**src/rtl/program_loader_if.sv**
```systemverilog
// Loader bus bundle: instruction stream in, byte-wide memory write port out.
// master is the loader's view (drives in_ready and the memory request), slave is the host/memory side.
interface program_loader_if #(
  parameter int ADDR_WIDTH  = 16,
  parameter int DATA_WIDTH  = 8,
  parameter int INSTR_WIDTH = 64
);
  logic                   in_valid;
  logic [INSTR_WIDTH-1:0] in_data;
  logic                   in_last;
  logic                   in_ready;
  logic                   mem_req;
  logic                   mem_we;
  logic [ADDR_WIDTH-1:0]  mem_addr;
  logic [DATA_WIDTH-1:0]  mem_wdata;
  logic                   mem_valid;

  modport master (
    input  in_valid, in_data, in_last, mem_valid,
    output in_ready, mem_req, mem_we, mem_addr, mem_wdata
  );

  modport slave (
    output in_valid, in_data, in_last, mem_valid,
    input  in_ready, mem_req, mem_we, mem_addr, mem_wdata
  );
endinterface

```
**src/rtl/program_loader.sv**
```systemverilog
// Serializes 64-bit instructions into little-endian byte writes and appends an
// all-zero terminator word, refusing any word that would run past the top of memory.
module program_loader #(
  parameter int                    ADDR_WIDTH  = 16,
  parameter int                    DATA_WIDTH  = 8,
  parameter int                    INSTR_WIDTH = 64,
  parameter logic [ADDR_WIDTH-1:0] BASE_ADDR   = '0
) (
  input  logic                  clk,
  input  logic                  rst_n,
  input  logic                  start,
  program_loader_if.master      bus,
  output logic                  busy,
  output logic                  done,
  output logic                  error,
  output logic [ADDR_WIDTH-3:0] instr_count
);
  localparam int NBYTES = INSTR_WIDTH / DATA_WIDTH;
  localparam int KW     = $clog2(NBYTES);

  localparam logic [2:0] S_IDLE   = 3'd0;
  localparam logic [2:0] S_ACCEPT = 3'd1;
  localparam logic [2:0] S_WRITE  = 3'd2;
  localparam logic [2:0] S_TERM   = 3'd3;
  localparam logic [2:0] S_FINISH = 3'd4;

  logic [2:0]                        state;
  // Spare top bit: after the last legal word the pointer lands on 2^ADDR_WIDTH, not 0.
  logic [ADDR_WIDTH:0]               ptr;
  logic [NBYTES-1:0][DATA_WIDTH-1:0] word;
  logic                              last;
  logic [KW-1:0]                     k;

  logic [ADDR_WIDTH:0] ptr_nxt, end_cur, end_nxt;
  logic                ovf_cur, ovf_nxt, writing, last_byte, word_zero;

  assign ptr_nxt   = ptr + (ADDR_WIDTH+1)'(NBYTES);
  assign end_cur   = ptr + (ADDR_WIDTH+1)'(NBYTES-1);
  assign end_nxt   = ptr_nxt + (ADDR_WIDTH+1)'(NBYTES-1);
  assign ovf_cur   = end_cur[ADDR_WIDTH];
  assign ovf_nxt   = end_nxt[ADDR_WIDTH];
  assign writing   = (state == S_WRITE) || (state == S_TERM);
  assign last_byte = (k == KW'(NBYTES-1));
  assign word_zero = (word == '0);

  // Everything below decodes flops only, so no input reaches an output combinationally.
  assign bus.in_ready  = (state == S_ACCEPT);
  assign bus.mem_req   = writing;
  assign bus.mem_we    = writing;
  assign bus.mem_addr  = writing ? ptr[ADDR_WIDTH-1:0] + ADDR_WIDTH'(k) : '0;
  assign bus.mem_wdata = (state == S_WRITE) ? word[k] : '0;
  assign busy          = (state == S_ACCEPT) || writing;
  assign done          = (state == S_FINISH);

  always_ff @(posedge clk or negedge rst_n) begin
    if (!rst_n) begin
      state       <= S_IDLE;
      ptr         <= '0;
      word        <= '0;
      last        <= 1'b0;
      k           <= '0;
      error       <= 1'b0;
      instr_count <= '0;
    end else begin
      case (state)
        S_IDLE: if (start) begin
          instr_count <= '0;
          error       <= 1'b0;
          ptr         <= {1'b0, BASE_ADDR};
          state       <= S_ACCEPT;
        end
        S_ACCEPT: if (bus.in_valid) begin
          // The word is consumed even when it cannot be placed; the session then ends in error.
          if (ovf_cur) begin
            error <= 1'b1;
            state <= S_FINISH;
          end else begin
            word  <= bus.in_data;
            last  <= bus.in_last;
            k     <= '0;
            state <= S_WRITE;
          end
        end
        S_WRITE, S_TERM: if (bus.mem_valid) begin
          if (last_byte) begin
            instr_count <= instr_count + (ADDR_WIDTH-2)'(1);
            ptr         <= ptr_nxt;
            k           <= '0;
            if (state == S_TERM || word_zero) begin
              state <= S_FINISH;
            end else if (last) begin
              if (ovf_nxt) begin
                error <= 1'b1;
                state <= S_FINISH;
              end else begin
                state <= S_TERM;
              end
            end else begin
              state <= S_ACCEPT;
            end
          end else begin
            k <= k + KW'(1);
          end
        end
        S_FINISH: state <= S_IDLE;
        default:  state <= S_IDLE;
      endcase
    end
  end
endmodule

```
**src/flat_wrapper.sv**
```systemverilog
// flat-port wrapper written by rule: the top's interface ports become plain ports
module program_loader_flat 
#(
  parameter int                    ADDR_WIDTH  = 16,
  parameter int                    DATA_WIDTH  = 8,
  parameter int                    INSTR_WIDTH = 64,
  parameter logic [ADDR_WIDTH-1:0] BASE_ADDR   = '0
)
  (clk, rst_n, start, busy, done, error, instr_count, bus_in_valid, bus_in_data, bus_in_last, bus_mem_valid, bus_in_ready, bus_mem_req, bus_mem_we, bus_mem_addr, bus_mem_wdata);
  program_loader_if #(.ADDR_WIDTH(ADDR_WIDTH), .DATA_WIDTH(DATA_WIDTH), .INSTR_WIDTH(INSTR_WIDTH)) bus_i ();
  input  logic clk;
  input  logic rst_n;
  input  logic start;
  output logic busy;
  output logic done;
  output logic error;
  output logic [ADDR_WIDTH-3:0] instr_count;
  input wire logic [$bits(bus_i.in_valid)-1:0] bus_in_valid;
  input wire logic [$bits(bus_i.in_data)-1:0] bus_in_data;
  input wire logic [$bits(bus_i.in_last)-1:0] bus_in_last;
  input wire logic [$bits(bus_i.mem_valid)-1:0] bus_mem_valid;
  output wire logic [$bits(bus_i.in_ready)-1:0] bus_in_ready;
  output wire logic [$bits(bus_i.mem_req)-1:0] bus_mem_req;
  output wire logic [$bits(bus_i.mem_we)-1:0] bus_mem_we;
  output wire logic [$bits(bus_i.mem_addr)-1:0] bus_mem_addr;
  output wire logic [$bits(bus_i.mem_wdata)-1:0] bus_mem_wdata;
  assign bus_i.in_valid = bus_in_valid;
  assign bus_i.in_data = bus_in_data;
  assign bus_i.in_last = bus_in_last;
  assign bus_i.mem_valid = bus_mem_valid;
  assign bus_in_ready = bus_i.in_ready;
  assign bus_mem_req = bus_i.mem_req;
  assign bus_mem_we = bus_i.mem_we;
  assign bus_mem_addr = bus_i.mem_addr;
  assign bus_mem_wdata = bus_i.mem_wdata;
  program_loader #(.ADDR_WIDTH(ADDR_WIDTH), .DATA_WIDTH(DATA_WIDTH), .INSTR_WIDTH(INSTR_WIDTH), .BASE_ADDR(BASE_ADDR)) u_core (.clk(clk), .rst_n(rst_n), .start(start), .bus(bus_i), .busy(busy), .done(done), .error(error), .instr_count(instr_count));
endmodule
```
**config.mk**
```make
export PLATFORM = asap7
export DESIGN_NAME = program_loader_flat
export DESIGN_NICKNAME = d
export VERILOG_FILES = /design/src/rtl/program_loader_if.sv /design/src/rtl/program_loader.sv /design/src/flat_wrapper.sv
export SDC_FILE = /design/constraint.sdc
export NUM_CORES = 1
export LEC_CHECK = 0
export BUFFER_PORTS_ARGS = -buffer_cell BUFx2_ASAP7_75t_R
export CAP_MARGIN = 20
export CORE_ASPECT_RATIO = 1.1
export CORE_MARGIN = 1
export CORE_UTILIZATION = 51
export CORNER = WC
export DETAILED_ROUTE_END_ITERATION = 6
export GPL_TIMING_DRIVEN = 1
export PLACE_DENSITY = 0.79
export SLEW_MARGIN = 20
export SYNTH_ARGS = -nofsm -noshare
export SYNTH_HDL_FRONTEND = slang
export SYNTH_SLANG_ARGS = --single-unit
```
**constraint.sdc**
```tcl
# times in ps, capacitances in fF
create_clock -name clk -period 450 [get_ports clk]
set_input_delay 45 -clock clk [delete_from_list [all_inputs] [get_ports clk]]
set_output_delay 45 -clock clk [all_outputs]
set_load 5 [all_outputs]
```
# [After elaboration in Yosys (flattened, before gate mapping)]
# Index checks and enable logic that the tools add are counted.
# W data, S select, Z words.
[totals] latch_bits=0 romBits=0 out_inout_bits=44 input_bits=70 memories=0 regBits=103 ram_bits=0 wordCells=85
[op_classes] addsub=6 n_shift=0 n_mul=0 eq_ne=14 n_div=0 bitwise=1 mux=35 reduce_logical=14 order_cmp=1
[ops] operator="$logic_not A64 Y1" count=1
[ops] operator="$mux W17" count=3
[ops] operator="$mux W14" count=3
[ops] operator="$mux W3" count=12
[ops] operator="$add A17 B3 Y17 const B" count=2
[ops] operator="$pmux W17 S2" count=1
[ops] operator="$pmux W14 S2" count=1
[ops] operator="$bmux W8 S3" count=1
[ops] operator="$add A17 B4 Y17 const B" count=1
[ops] operator="$add A16 B3 Y16" count=1
[ops] operator="$mux W16" count=1
[ops] operator="$mux W8" count=2
[ops] operator="$add A14 B1 Y14 const B" count=1
[ops] operator="$reduce_and A4 Y1" count=3
[ops] operator="$ne A2 B2 Y1 const B" count=5
[ops] operator="$pmux W3 S3" count=1
[ops] operator="$reduce_and A9 Y1" count=1
[ops] operator="$mux W1" count=8
[ops] operator="$ne A2 B1 Y1 const B" count=4
[ops] operator="$eq A3 B2 Y1 const B" count=2
[ops] operator="$eq A3 B3 Y1 const B" count=2
[ops] operator="$pmux W3 S2" count=1
[ops] operator="$lt A3 B4 Y1 const B" count=1
[ops] operator="$reduce_bool A2 Y1" count=2
[ops] operator="9 further kinds" count=11

# [Depth between registers and ports, before layout]
# Gate-level depths: netlist of the first run.
[logic_depth] ltp_word=8 ltp_mapped=10

# [Least setup slack after synthesis of the first run]
# OpenSTA, ideal clock, no wires.
[synth_path] path_kind="register to register" from="register u_core.instr_count[0]" to="register u_core.instr_count[13]" setup_time_ps=33.9 synth_period_minus_slack_ps=510.8 stages_incl_launch_ff=7 setup_slack_ps=-60.8 n_path_buf=0 t_arrival_ps=476.9 cell_sequence="DFFASRHQNx1 > OR4x1 > OR5x1 > OR3x1 > OR5x1 > NOR2x1 > AO21x2"
[synth_via] elab_chain_cells=4
[synth_rtl] item="start, declared" line_no="program_loader.sv:16" text="output logic [ADDR_WIDTH-3:0] instr_count"
[synth_rtl] item="start signal, assigned" line_no="program_loader.sv:86" text="instr_count <= instr_count + (ADDR_WIDTH-2)'(1);"
[synth_rtl] item="$add A14 B1 Y14" line_no="program_loader.sv:86"
[synth_rtl] item="$mux W14" line_no="program_loader.sv:85" text="if (last_byte) begin"
[synth_rtl] item="$mux W14" line_no="program_loader.sv:84" text="S_WRITE, S_TERM: if (bus.mem_valid) begin"
[synth_rtl] item="$pmux W14 S2" line_no="program_loader.sv:65" text="case (state)"
# No other way between the ends. The select of a mux whose other input is x is not followed.
# A chain may end at the register's enable or synchronous reset.

# [Worst setup path after layout of the first run]
[layout_path] from="register u_core.k[0]" to="output bus_mem_wdata[3]"
[layout_via] elab_chain_cells=3
[layout_rtl] item="start, declared" line_no="program_loader.sv:32" text="logic [KW-1:0] k;"
[layout_rtl] item="start signal, assigned" line_no="program_loader.sv:102" text="k <= k + KW'(1);"
[layout_rtl] item="$bmux W8 S3" line_no="program_loader.sv:51" text="assign bus.mem_wdata = (state == S_WRITE) ? word[k] : '0;"
[layout_rtl] item="$mux W8 (implied by the code)" line_no="program_loader.sv:51"
[layout_rtl] item="$mux W8" line_no="program_loader.sv:51"
[layout_rtl] item="end, declared" line_no="flat_wrapper.sv:26" text="output wire logic [$bits(bus_i.mem_wdata)-1:0] bus_mem_wdata;"
# No other way between the ends. The select of a mux whose other input is x is not followed.

==> results of run 1 <==
==> metrics by stage <==
stage	setup slack, ps	instances	instance area [sq um]	hold slack, ps
floorplan	-59.42	700	86.43	16.75
global placement	-5.313	941	100.4	81.10
detailed placement	-13.79	941	100.4	81.60
CTS	-52.14	1059	111.1	0.1025
global route	-71.05	1087	115.4	-3.584
finish	-57.86	1087	115.4	-1.594
==> final cells by class <==
cell class | instances | area [sq um]
fill | 689 | 39.99
multi-input combinational | 396 | 38.51
sequential | 100 | 37.91
timing repair buffer | 320 | 27.61
tie | 100 | 4.374
tap | 96 | 2.799
inverter | 61 | 2.785
clock buffer | 12 | 1.239
clock inverter | 2 | 0.1458
==> metal layers <==
| metal | track usage | vias up | part of all wire |
|---|---|---|---|
| M7 | 0 | - | 0 |
| M6 | 0 | 0 | 0.00092 |
| M5 | 0.04917 | 2 | 0.053 |
| M4 | 0.02655 | 96 | 0.12 |
| M3 | 0.2619 | 623 | 0.52 |
| M2 | 0.2542 | 3932 | 0.30 |
| M1 | - | 2702 | - |
==> repair_timing <==
action,CTS,global route
setup buffers,6,18
hold buffers,92,8
pin swaps,13,24
cloned,6,4
gates resized for setup,46,66
endpoints found under the setup margin,40,66
endpoints found under the hold margin,114,8
==> Yosys cell counts <==
cell         count
DFFASRHQNx1    100
AO21x1          80
INVx1           59
NOR2x1          58
AND2x2          45
BUFx2           41
NAND2x1         40
OA211x2         33
OR3x1           30
AND3x1          29
AND4x1          11
AND5x1           8
OAI21x1          8
OR2x2            8
OR4x1            8
AOI21x1          7
AO32x1           6
OA21x2           6
OR5x1            5
XNOR2x2          5
XOR2x2           4
AOI22x1          2
BUFx3            2
INVx2            2
AO21x2           1
AO221x1          1
NAND2x2          1
TIEHIx1          1
==> logic make-up after synthesis <==
| family | synth area share |
|---|---|
| other cells | 0.0005355 |
| flops | 0.4641 |
| buf+inv | 0.07176 |
| simple gates | 0.2690 |
| compound gates | 0.1769 |
| xor+xnor | 0.01767 |
==> sequential cells by signal (all words and copies together), names as in the netlist <==
| register | cells |
|---|---|
| u_core.ptr | 14 |
| u_core.state | 3 |
| u_core.error | 1 |
| u_core.instr_count | 14 |
| u_core.k | 3 |
| u_core.last | 1 |
| u_core.word | 64 |
==> power by group <==
group,switching (mW),leakage [nW],internal (mW),total [mW]
logic,0.364,1050,0.385,0.750
registers,0.0647,220,0.303,0.368
clock network,0.0644,22.2,0.0390,0.103
total,0.493,1300,0.727,1.22
==> worst min path at each step <==
stage / start / cells after the start / slack (ps) / end
6_report: rst_n / 2 / -2 / u_core.ptr[13]$_DFFE_PN0P_
2_1_floorplan: rst_n / 0 / 17 / u_core.error$_DFFE_PN0P_
5_1_grt: rst_n / 2 / -4 / u_core.ptr[13]$_DFFE_PN0P_
3_5_place_dp: bus_in_data[38] / 2 / 82 / u_core.word[38]$_DFFE_PN0P_
4_1_cts: bus_in_data[63] / 3 / 0.1 / u_core.word[63]$_DFFE_PN0P_
3_3_place_gp: bus_in_data[4] / 2 / 81 / u_core.word[4]$_DFFE_PN0P_
==> critical path, stage by stage, from the launching register on <==
cell	delay [ps]
DFFASRHQNx1	95
BUFx6f	43
BUFx6f	40
NAND2x1	14
OA211x2	58
OR3x1	45
AND3x1	29
BUFx3	37
==> impl_metrics.tcl, run 1 <==
set metrics [dict create \
    final_cell_mix "BUFx2 (248), DFFASRHQNx1 (100), TIEHIx1 (100)" \
    vias 7355 \
    wl_um 2172 \
    hp-class "primary input to asynchronous set/reset pin" \
    syn_area_sq_um 81.68 \
    reg2reg_to "u_core.ptr[13]$_DFFE_PN0P_" \
    finalHoldWorstSlack_ps -1.594 \
    drt_iter0_drc 172 \
    tightest_slew_ps 215.2 \
    startpoint_type "flip-flop" \
    setup_violations 60 \
    wl_m2_um 649 \
    worstPathMaxFanout 8 \
    viasPerCell 6.766 \
    ant_nets 0 \
    die_y_um 15.27 \
    synth_seq_cells 100 \
    synthCells 601 \
    max_clock_freq_mhz 1969 \
    p_leak_nw 1297 \
    reg2reg_depth 7 \
    diodes 0 \
    grt_pass1_wl_um 3309 \
    drc 0 \
    pwr_density_cell_mw_per_mm2 10580 \
    clockBufferDepth 2 \
    rsz0062_at_grt "yes" \
    wl_per_cell_um 1.998 \
    finalCriticalPeriod_ps 507.9 \
    overflow 0 \
    io_buffers 113 \
    drive_gt1_frac 0.4551 \
    r2r_slack_ps -39 \
    irDropWorstVdd_mv 2.995 \
    startpoint "u_core.k[0]$_DFFE_PN0P_" \
    cap_viol_max_count 0 \
    yosys_warnings 1 \
    cts.reportedPaths.clkPinSlew_ps 42 \
    ys_seq_area_frac 0.4641 \
    die_area_sq_um 214.8 \
    path_class "flip-flop to primary output" \
    dp_hpwl_um 1456 \
    grt_pass1_vias 6839 \
    finalWorstSetupSlack_ps -57.86 \
    cts_root_buffer "BUFx4" \
    rows 48 \
    dr_wl_m4_um 265 \
    final_common_cell "BUFx2" \
    finalMaxSlewViolations 0 \
    finalPower_mw 1.221 \
    violations "hold timing, setup timing" \
    grtUsageTotal 0.1213 \
    hold_viol_final 3 \
    synth_area_leaders "DFFASRHQNx1 (46%), AO21x1 (8.6%), NOR2x1 (6.2%)" \
    outcome "finished with violations" \
    core_sq_um 155.4 \
    die_w_um 14.07 \
    crit_path_end "bus_mem_wdata[3]" \
    gp_congestion 0.6087 \
    firstDrtPassIters 4 \
    clock_sinks 100 \
    period_share 1.129 \
    final_util 0.7426 \
    io_pins 114 \
    nets 1058 \
    cts_made_buffers 9 \
    synth_top_area_share 0.4641 \
    wl_m3_um 1139 \
    critPathRequiredTime_ps 405 \
    area_delta_synth_final_pct 41.25 \
    fin_tns_setup_ps -909.6 \
    yosys.area.top_type "DFFASRHQNx1" \
    grt_start_max_net_pins 54 \
    syn-mean-instance-area_sq_um 0.1359 \
    endpoint_kind "primary output" \
    htree_levels 3 \
    r2r-start "u_core.k[0]$_DFFE_PN0P_" \
    clk_latency_ps 96 \
    clock_skew_ps 6.647 \
    arrival_ps 463 \
    worst_slew_margin_rel 0.3274 \
    synth_cell_types 28 \
    cts_tree "done" \
    start_util 0.5257 \
]
(Power assumes the default switching activity.)
==> inputs of run 2 (changes only) <==
==> constraint.sdc (replaced) <==
# times in ps, capacitances in fF
create_clock -name clk -period 450 [get_ports clk]
set_input_delay 45 -clock clk [delete_from_list [all_inputs] [get_ports clk]]
set_output_delay 45 -clock clk [all_outputs]
set_load 10 [all_outputs]
==> impl_metrics.tcl, run 2 (synthesis results as in run 1) <==
set metrics [dict create \
    worst_slew_margin_rel 0.6141 \
    cpMostUsedCell "BUFx6f" \
    finalPower_mw 1.336 \
    drt_iter0_drc 221 \
    grtUsageTotal 0.1215 \
    worst_path_largest_cell_delay_ps 100 \
    drive_gt1_frac 0.4763 \
    final_common_cell "BUFx2" \
    reg2reg_to "u_core.instr_count[6]$_DFFE_PN0P_" \
    worstPathMaxFanout 17 \
    drc 0 \
    vias 7474 \
    cp_slowest_cell "DFFASRHQNx1" \
    core_sq_um 155.4 \
    grt_pass1_vias 7139 \
    clockBufferDepth 2 \
    dp_hpwl_um 1479 \
    die_area_sq_um 214.8 \
    period_share 1.158 \
    firstDrtPassIters 4 \
    area_delta_synth_final_pct 45.72 \
    wl_per_cell_um 2.052 \
    violations "setup timing" \
    hold_viol_final 0 \
    arrival_ps 476 \
    outcome "finished with violations" \
    die_y_um 15.27 \
    rsz0062_at_grt "yes" \
    setup_violations 101 \
    tightest_slew_ps 123.5 \
    finalCriticalPeriod_ps 521.2 \
    io_pins 114 \
    nets 1079 \
    largest_registers "u_core.word: 64 flops, u_core.instr_count: 14 flops, u_core.ptr: 14 flops" \
    max_clock_freq_mhz 1919 \
    ant_nets 0 \
    r2r_slack_ps -48 \
    dr_wl_m4_um 261 \
    grt_start_max_net_pins 39 \
    irDropWorstVdd_mv 3.859 \
    clk_latency_ps 96 \
    p_leak_nw 1400 \
    grt_pass1_wl_um 3327 \
    finalWorstSetupSlack_ps -71.23 \
    critPathRequiredTime_ps 405 \
    htree_levels 3 \
    top_register "u_core.word" \
    final_util 0.7660 \
    crit_chain "BUFx6f, BUFx12f, NAND2x1, OA211x2, OR3x1, AND3x1, BUFx6f" \
    hold-path-endpoint "u_core.error$_DFFE_PN0P_" \
    startpoint_type "flip-flop" \
    die_w_um 14.07 \
    cts_root_buffer "BUFx4" \
    cts_made_buffers 9 \
    viasPerCell 6.733 \
    r2r-start "u_core.state[1]$_DFFE_PN0P_" \
    cap_viol_max_count 0 \
    gp_congestion 0.5759 \
    rows 48 \
    wl_um 2278 \
    overflow 0 \
    clock_skew_ps 6.974 \
    wl_m2_um 675 \
    endpoint_kind "primary output" \
    cts_tree "done" \
    pwr_density_cell_mw_per_mm2 11220 \
    min_path_cells 4 \
    clock_sinks 100 \
    hp-class "primary input to flip-flop" \
    path_class "flip-flop to primary output" \
    cts.reportedPaths.clkPinSlew_ps 43 \
    largest_register_ffs 64 \
    min-delay-start "start" \
    io_buffers 113 \
    wl_m3_um 1253 \
    reg2reg_depth 11 \
    finalMaxSlewViolations 0 \
    final_cell_mix "BUFx2 (252), DFFASRHQNx1 (100), TIEHIx1 (100)" \
    diodes 0 \
    start_util 0.5257 \
]
-- run 2: cell count changes in the layout (fill, tap and decap cells not counted), sizes merged --
cell / before / now
BUF: 332 / 354
INV: 63 / 64
-- run 2: layout make-up --
class,count,area (sq um)
sequential,100,37.91
fill,665,36.35
tie,100,4.374
timing repair buffer,341,30.38
tap,96,2.799
multi-input combinational,396,38.99
inverter,61,2.799
clock inverter,3,0.2187
clock buffer,13,1.545
-- run 2: through the flow --
step | hold slack (ps) | cell area (sq um) | setup TNS [ps] | setup WS (ps) | instances
6_report | 12.97 | 119.0 | -1995 | -71.23 | 1110
5_1_grt | 7.404 | 119.0 | -2909 | -82.97 | 1110
4_1_cts | 0.2520 | 112.3 | -650.7 | -61.40 | 1076
3_5_place_dp | 81.81 | 101.4 | -37.30 | -16.90 | 953
3_3_place_gp | 80.91 | 101.4 | -6.378 | -5.188 | 953
2_1_floorplan | 16.75 | 86.53 | -405.3 | -59.42 | 700
-- run 2: what timing repair did --
item / in CTS / in global routing
pin swaps: 3 / 30
gates cloned: 1 / 5
endpoints found under the hold margin: 104 / 9
gates resized for setup: 47 / 114
endpoints found under the setup margin: 70 / 93
hold buffers: 98 / 4
setup buffers: 8 / 24
-- run 2: critical path: cells and delay by family, from the launching register on --
| kind | cells | cell delay [ps] |
|---|---|---|
| buffers and inverters | 3 | 116 |
| DFF | 1 | 100 |
| and+or+nand+nor | 3 | 99 |
| AOI/OAI and AO/OA | 1 | 56 |
-- run 2: per-layer routing --
layer	track usage	part of all wire
M3	0.2805	0.55
M2	0.2392	0.30
M6	0	0
M4	0.02842	0.11
M5	0.03965	0.038
M7	0	0
-- run 2: worst max-delay path by stage --
stage,from,endpoint,slack (ps),cells after the start
final,u_core.k[0]$_DFFE_PN0P_,bus_mem_wdata[4],-71,7
after global routing,u_core.k[0]$_DFFE_PN0P_,bus_mem_wdata[4],-83,7
after CTS,u_core.k[0]$_DFFE_PN0P_,bus_mem_wdata[4],-61,7
after detailed placement,u_core.instr_count[0]$_DFFE_PN0P_,u_core.instr_count[13]$_DFFE_PN0P_,-17,6
after global placement,u_core.instr_count[2]$_DFFE_PN0P_,u_core.instr_count[13]$_DFFE_PN0P_,-5,6
after floorplan,u_core.instr_count[0]$_DFFE_PN0P_,u_core.instr_count[13]$_DFFE_PN0P_,-59,6
-- run 2: power by group --
group / total, mW / switching, mW / internal, mW
Sequential: 0.366 / 0.0630 / 0.303
Combinational: 0.851 / 0.436 / 0.414
Clock: 0.119 / 0.0674 / 0.0511
==> inputs of run 3 (changes only) <==
--- a/config.mk
+++ b/config.mk
@@ -14,6 +14,8 @@
 export DETAILED_ROUTE_END_ITERATION = 6
 export GPL_TIMING_DRIVEN = 1
 export PLACE_DENSITY = 0.79
+export SETUP_SLACK_MARGIN = 15.0
+export SKIP_LAST_GASP = 1
 export SLEW_MARGIN = 20
 export SYNTH_ARGS = -nofsm -noshare
 export SYNTH_HDL_FRONTEND = slang
==> impl_metrics.tcl, run 3 (synthesis results as in run 1) <==
set metrics [dict create \
    cts_made_buffers 9 \
    clock_skew_ps 7.903 \
    viasPerCell 6.720 \
    start_util 0.5257 \
    vias 7446 \
    htree_levels 3 \
    nets 1077 \
    p_leak_nw 1412 \
    cts_root_buffer "BUFx4" \
    rsz0062_at_grt "yes" \
    combPwrFrac 0.627 \
    m4_usage 0.03422 \
    max_clock_freq_mhz 1911 \
    largest_registers "u_core.word: 64 flops, u_core.instr_count: 14 flops, u_core.ptr: 14 flops" \
    cts.reportedPaths.clkPinSlew_ps 40 \
    clk_latency_ps 99 \
    dr_wl_m4_um 266 \
    drc 0 \
    drt_iter0_drc 214 \
    power_frac_seq 0.273 \
    m2_usage 0.2509 \
    area_delta_synth_final_pct 45.70 \
    clockBufferDepth 2 \
    hp-class "primary input to flip-flop" \
    diodes 0 \
    cap_viol_max_count 0 \
    top_usage_layer "M3" \
    fin_cells 1108 \
    period_share 1.163 \
    grt_start_max_net_pins 54 \
    gp_congestion 0.5884 \
    clock_sinks 100 \
    violations "setup timing" \
    fillCellCount 664 \
    grtUsageTotal 0.1184 \
    finalHoldWorstSlack_ps 11.67 \
    pwr_density_cell_mw_per_mm2 11330 \
    clkPwrFrac 0.100 \
    wl_um 2211 \
    placed_cells 954 \
    tightest_slew_ps 216.6 \
    finalMaxSlewViolations 0 \
    path_class "flip-flop to flip-flop" \
    final_common_cell "BUFx2" \
    rows 48 \
    critPathRequiredTime_ps 518 \
    startpoint_type "flip-flop" \
    endpoint_kind "flip-flop" \
    top_register "u_core.word" \
    cts_tree "done" \
    firstDrtPassIters 4 \
    power_switching_mw 0.5608 \
    die_area_sq_um 214.8 \
    core_sq_um 155.4 \
    final_cell_mix "BUFx2 (259), DFFASRHQNx1 (100), TIEHIx1 (100)" \
    grt_pass1_wl_um 3245 \
    dp_hpwl_um 1483 \
    ant_nets 0 \
    irDropWorstVdd_mv 3.219 \
    finalCriticalPeriod_ps 523.4 \
    worst_slew_margin_rel 0.3231 \
    wl_m2_um 675 \
    arrival_ps 591 \
    p_sw_frac 0.4159 \
    hold_viol_final 0 \
    p_int_mw 0.7863 \
    outcome "finished with violations" \
    finalWorstSetupSlack_ps -73.38 \
    fin_tns_setup_ps -1945 \
    die_y_um 15.27 \
    wl_per_cell_um 1.995 \
    grt_pass1_vias 6799 \
    overflow 0 \
    io_pins 114 \
    io_buffers 113 \
    grtUsagem3 0.2596 \
    dpl_worst_slack_ps -12.63 \
    largest_register_ffs 64 \
    setup_violations 67 \
    wl_m3_um 1192 \
    worstPathMaxFanout 6 \
    drive_gt1_frac 0.4763 \
    die_w_um 14.07 \
    final_util 0.7660 \
]
## run 3: cell count changes in the layout (fill, tap and decap cells not counted), sizes merged
cell  before  now
INV       64   62
## run 3: power by group through the flow
stage | clock network [mW] | logic, mW | registers (mW)
global route | 0.141 | 0.869 | 0.371
global placement | 0 | 0.688 | 0.368
finish | 0.135 | 0.846 | 0.368
detailed placement | 0 | 0.697 | 0.371
CTS | 0.135 | 0.771 | 0.365
floorplan | 0 | 0.552 | 0.372
## run 3: what timing repair did
action | in CTS | in global routing
resized for setup | 83 | 58
cloned | 3 | 7
endpoints found under the hold margin | 117 | 5
pin swaps | 8 | 4
hold buffers | 97 | 4
setup buffers | 10 | 18
endpoints found under the setup margin | 90 | 79
## run 3: layout make-up
| type | count | area (sq um) | share of cell area |
|---|---|---|---|
| Clock buffer | 15 | 2.056 | 0.01728 |
| Clock inverter | 1 | 0.08748 | 0.0007351 |
| Inverter | 61 | 2.756 | 0.02316 |
| Multi-Input combinational cell | 396 | 38.80 | 0.3260 |
| Sequential cell | 100 | 37.91 | 0.3185 |
| Tap cell | 96 | 2.799 | 0.02352 |
| Tie cell | 100 | 4.374 | 0.03676 |
| Timing Repair Buffer | 339 | 30.22 | 0.2540 |
## run 3: worst max-delay path, cell delays in order (launching register included)
cell and delay (ps):
DFFASRHQNx1 109, BUFx2 41, BUFx3 26, OR3x1 50, AO221x1 66, BUFx6f 38
BUFx2 37, OR4x1 67, NAND2x1 21, AND3x1 40
## run 3: routing by layer
metal	vias up	part of all wire
M7	-	0
M6	0	0
M5	0	0.035
M4	86	0.12
M3	654	0.54
M2	3964	0.31
M1	2742	-
## run 3: stage by stage
stage | power, mW | instance area [sq um]
3_5_place_dp | 1.068 | 101.8
4_1_cts | 1.271 | 114.3
6_report | 1.349 | 119.0
5_1_grt | 1.382 | 119.0
2_1_floorplan | 0.9240 | 87.20
3_3_place_gp | 1.056 | 101.8
## run 3: final timing paths
check,from,end,slack (ps),cells after the start
max,u_core.k[0]$_DFFE_PN0P_,u_core.ptr[6]$_DFFE_PN0P_,-73,9
min,start,u_core.error$_DFFE_PN0P_,12,4
max reg2reg,u_core.k[0]$_DFFE_PN0P_,u_core.ptr[6]$_DFFE_PN0P_,-73,9
min reg2reg,u_core.instr_count[11]$_DFFE_PN0P_,u_core.instr_count[12]$_DFFE_PN0P_,107,2
max in group asynchronous,rst_n,u_core.instr_count[12]$_DFFE_PN0P_,275,4
min in group asynchronous,rst_n,u_core.word[49]$_DFFE_PN0P_,19,3
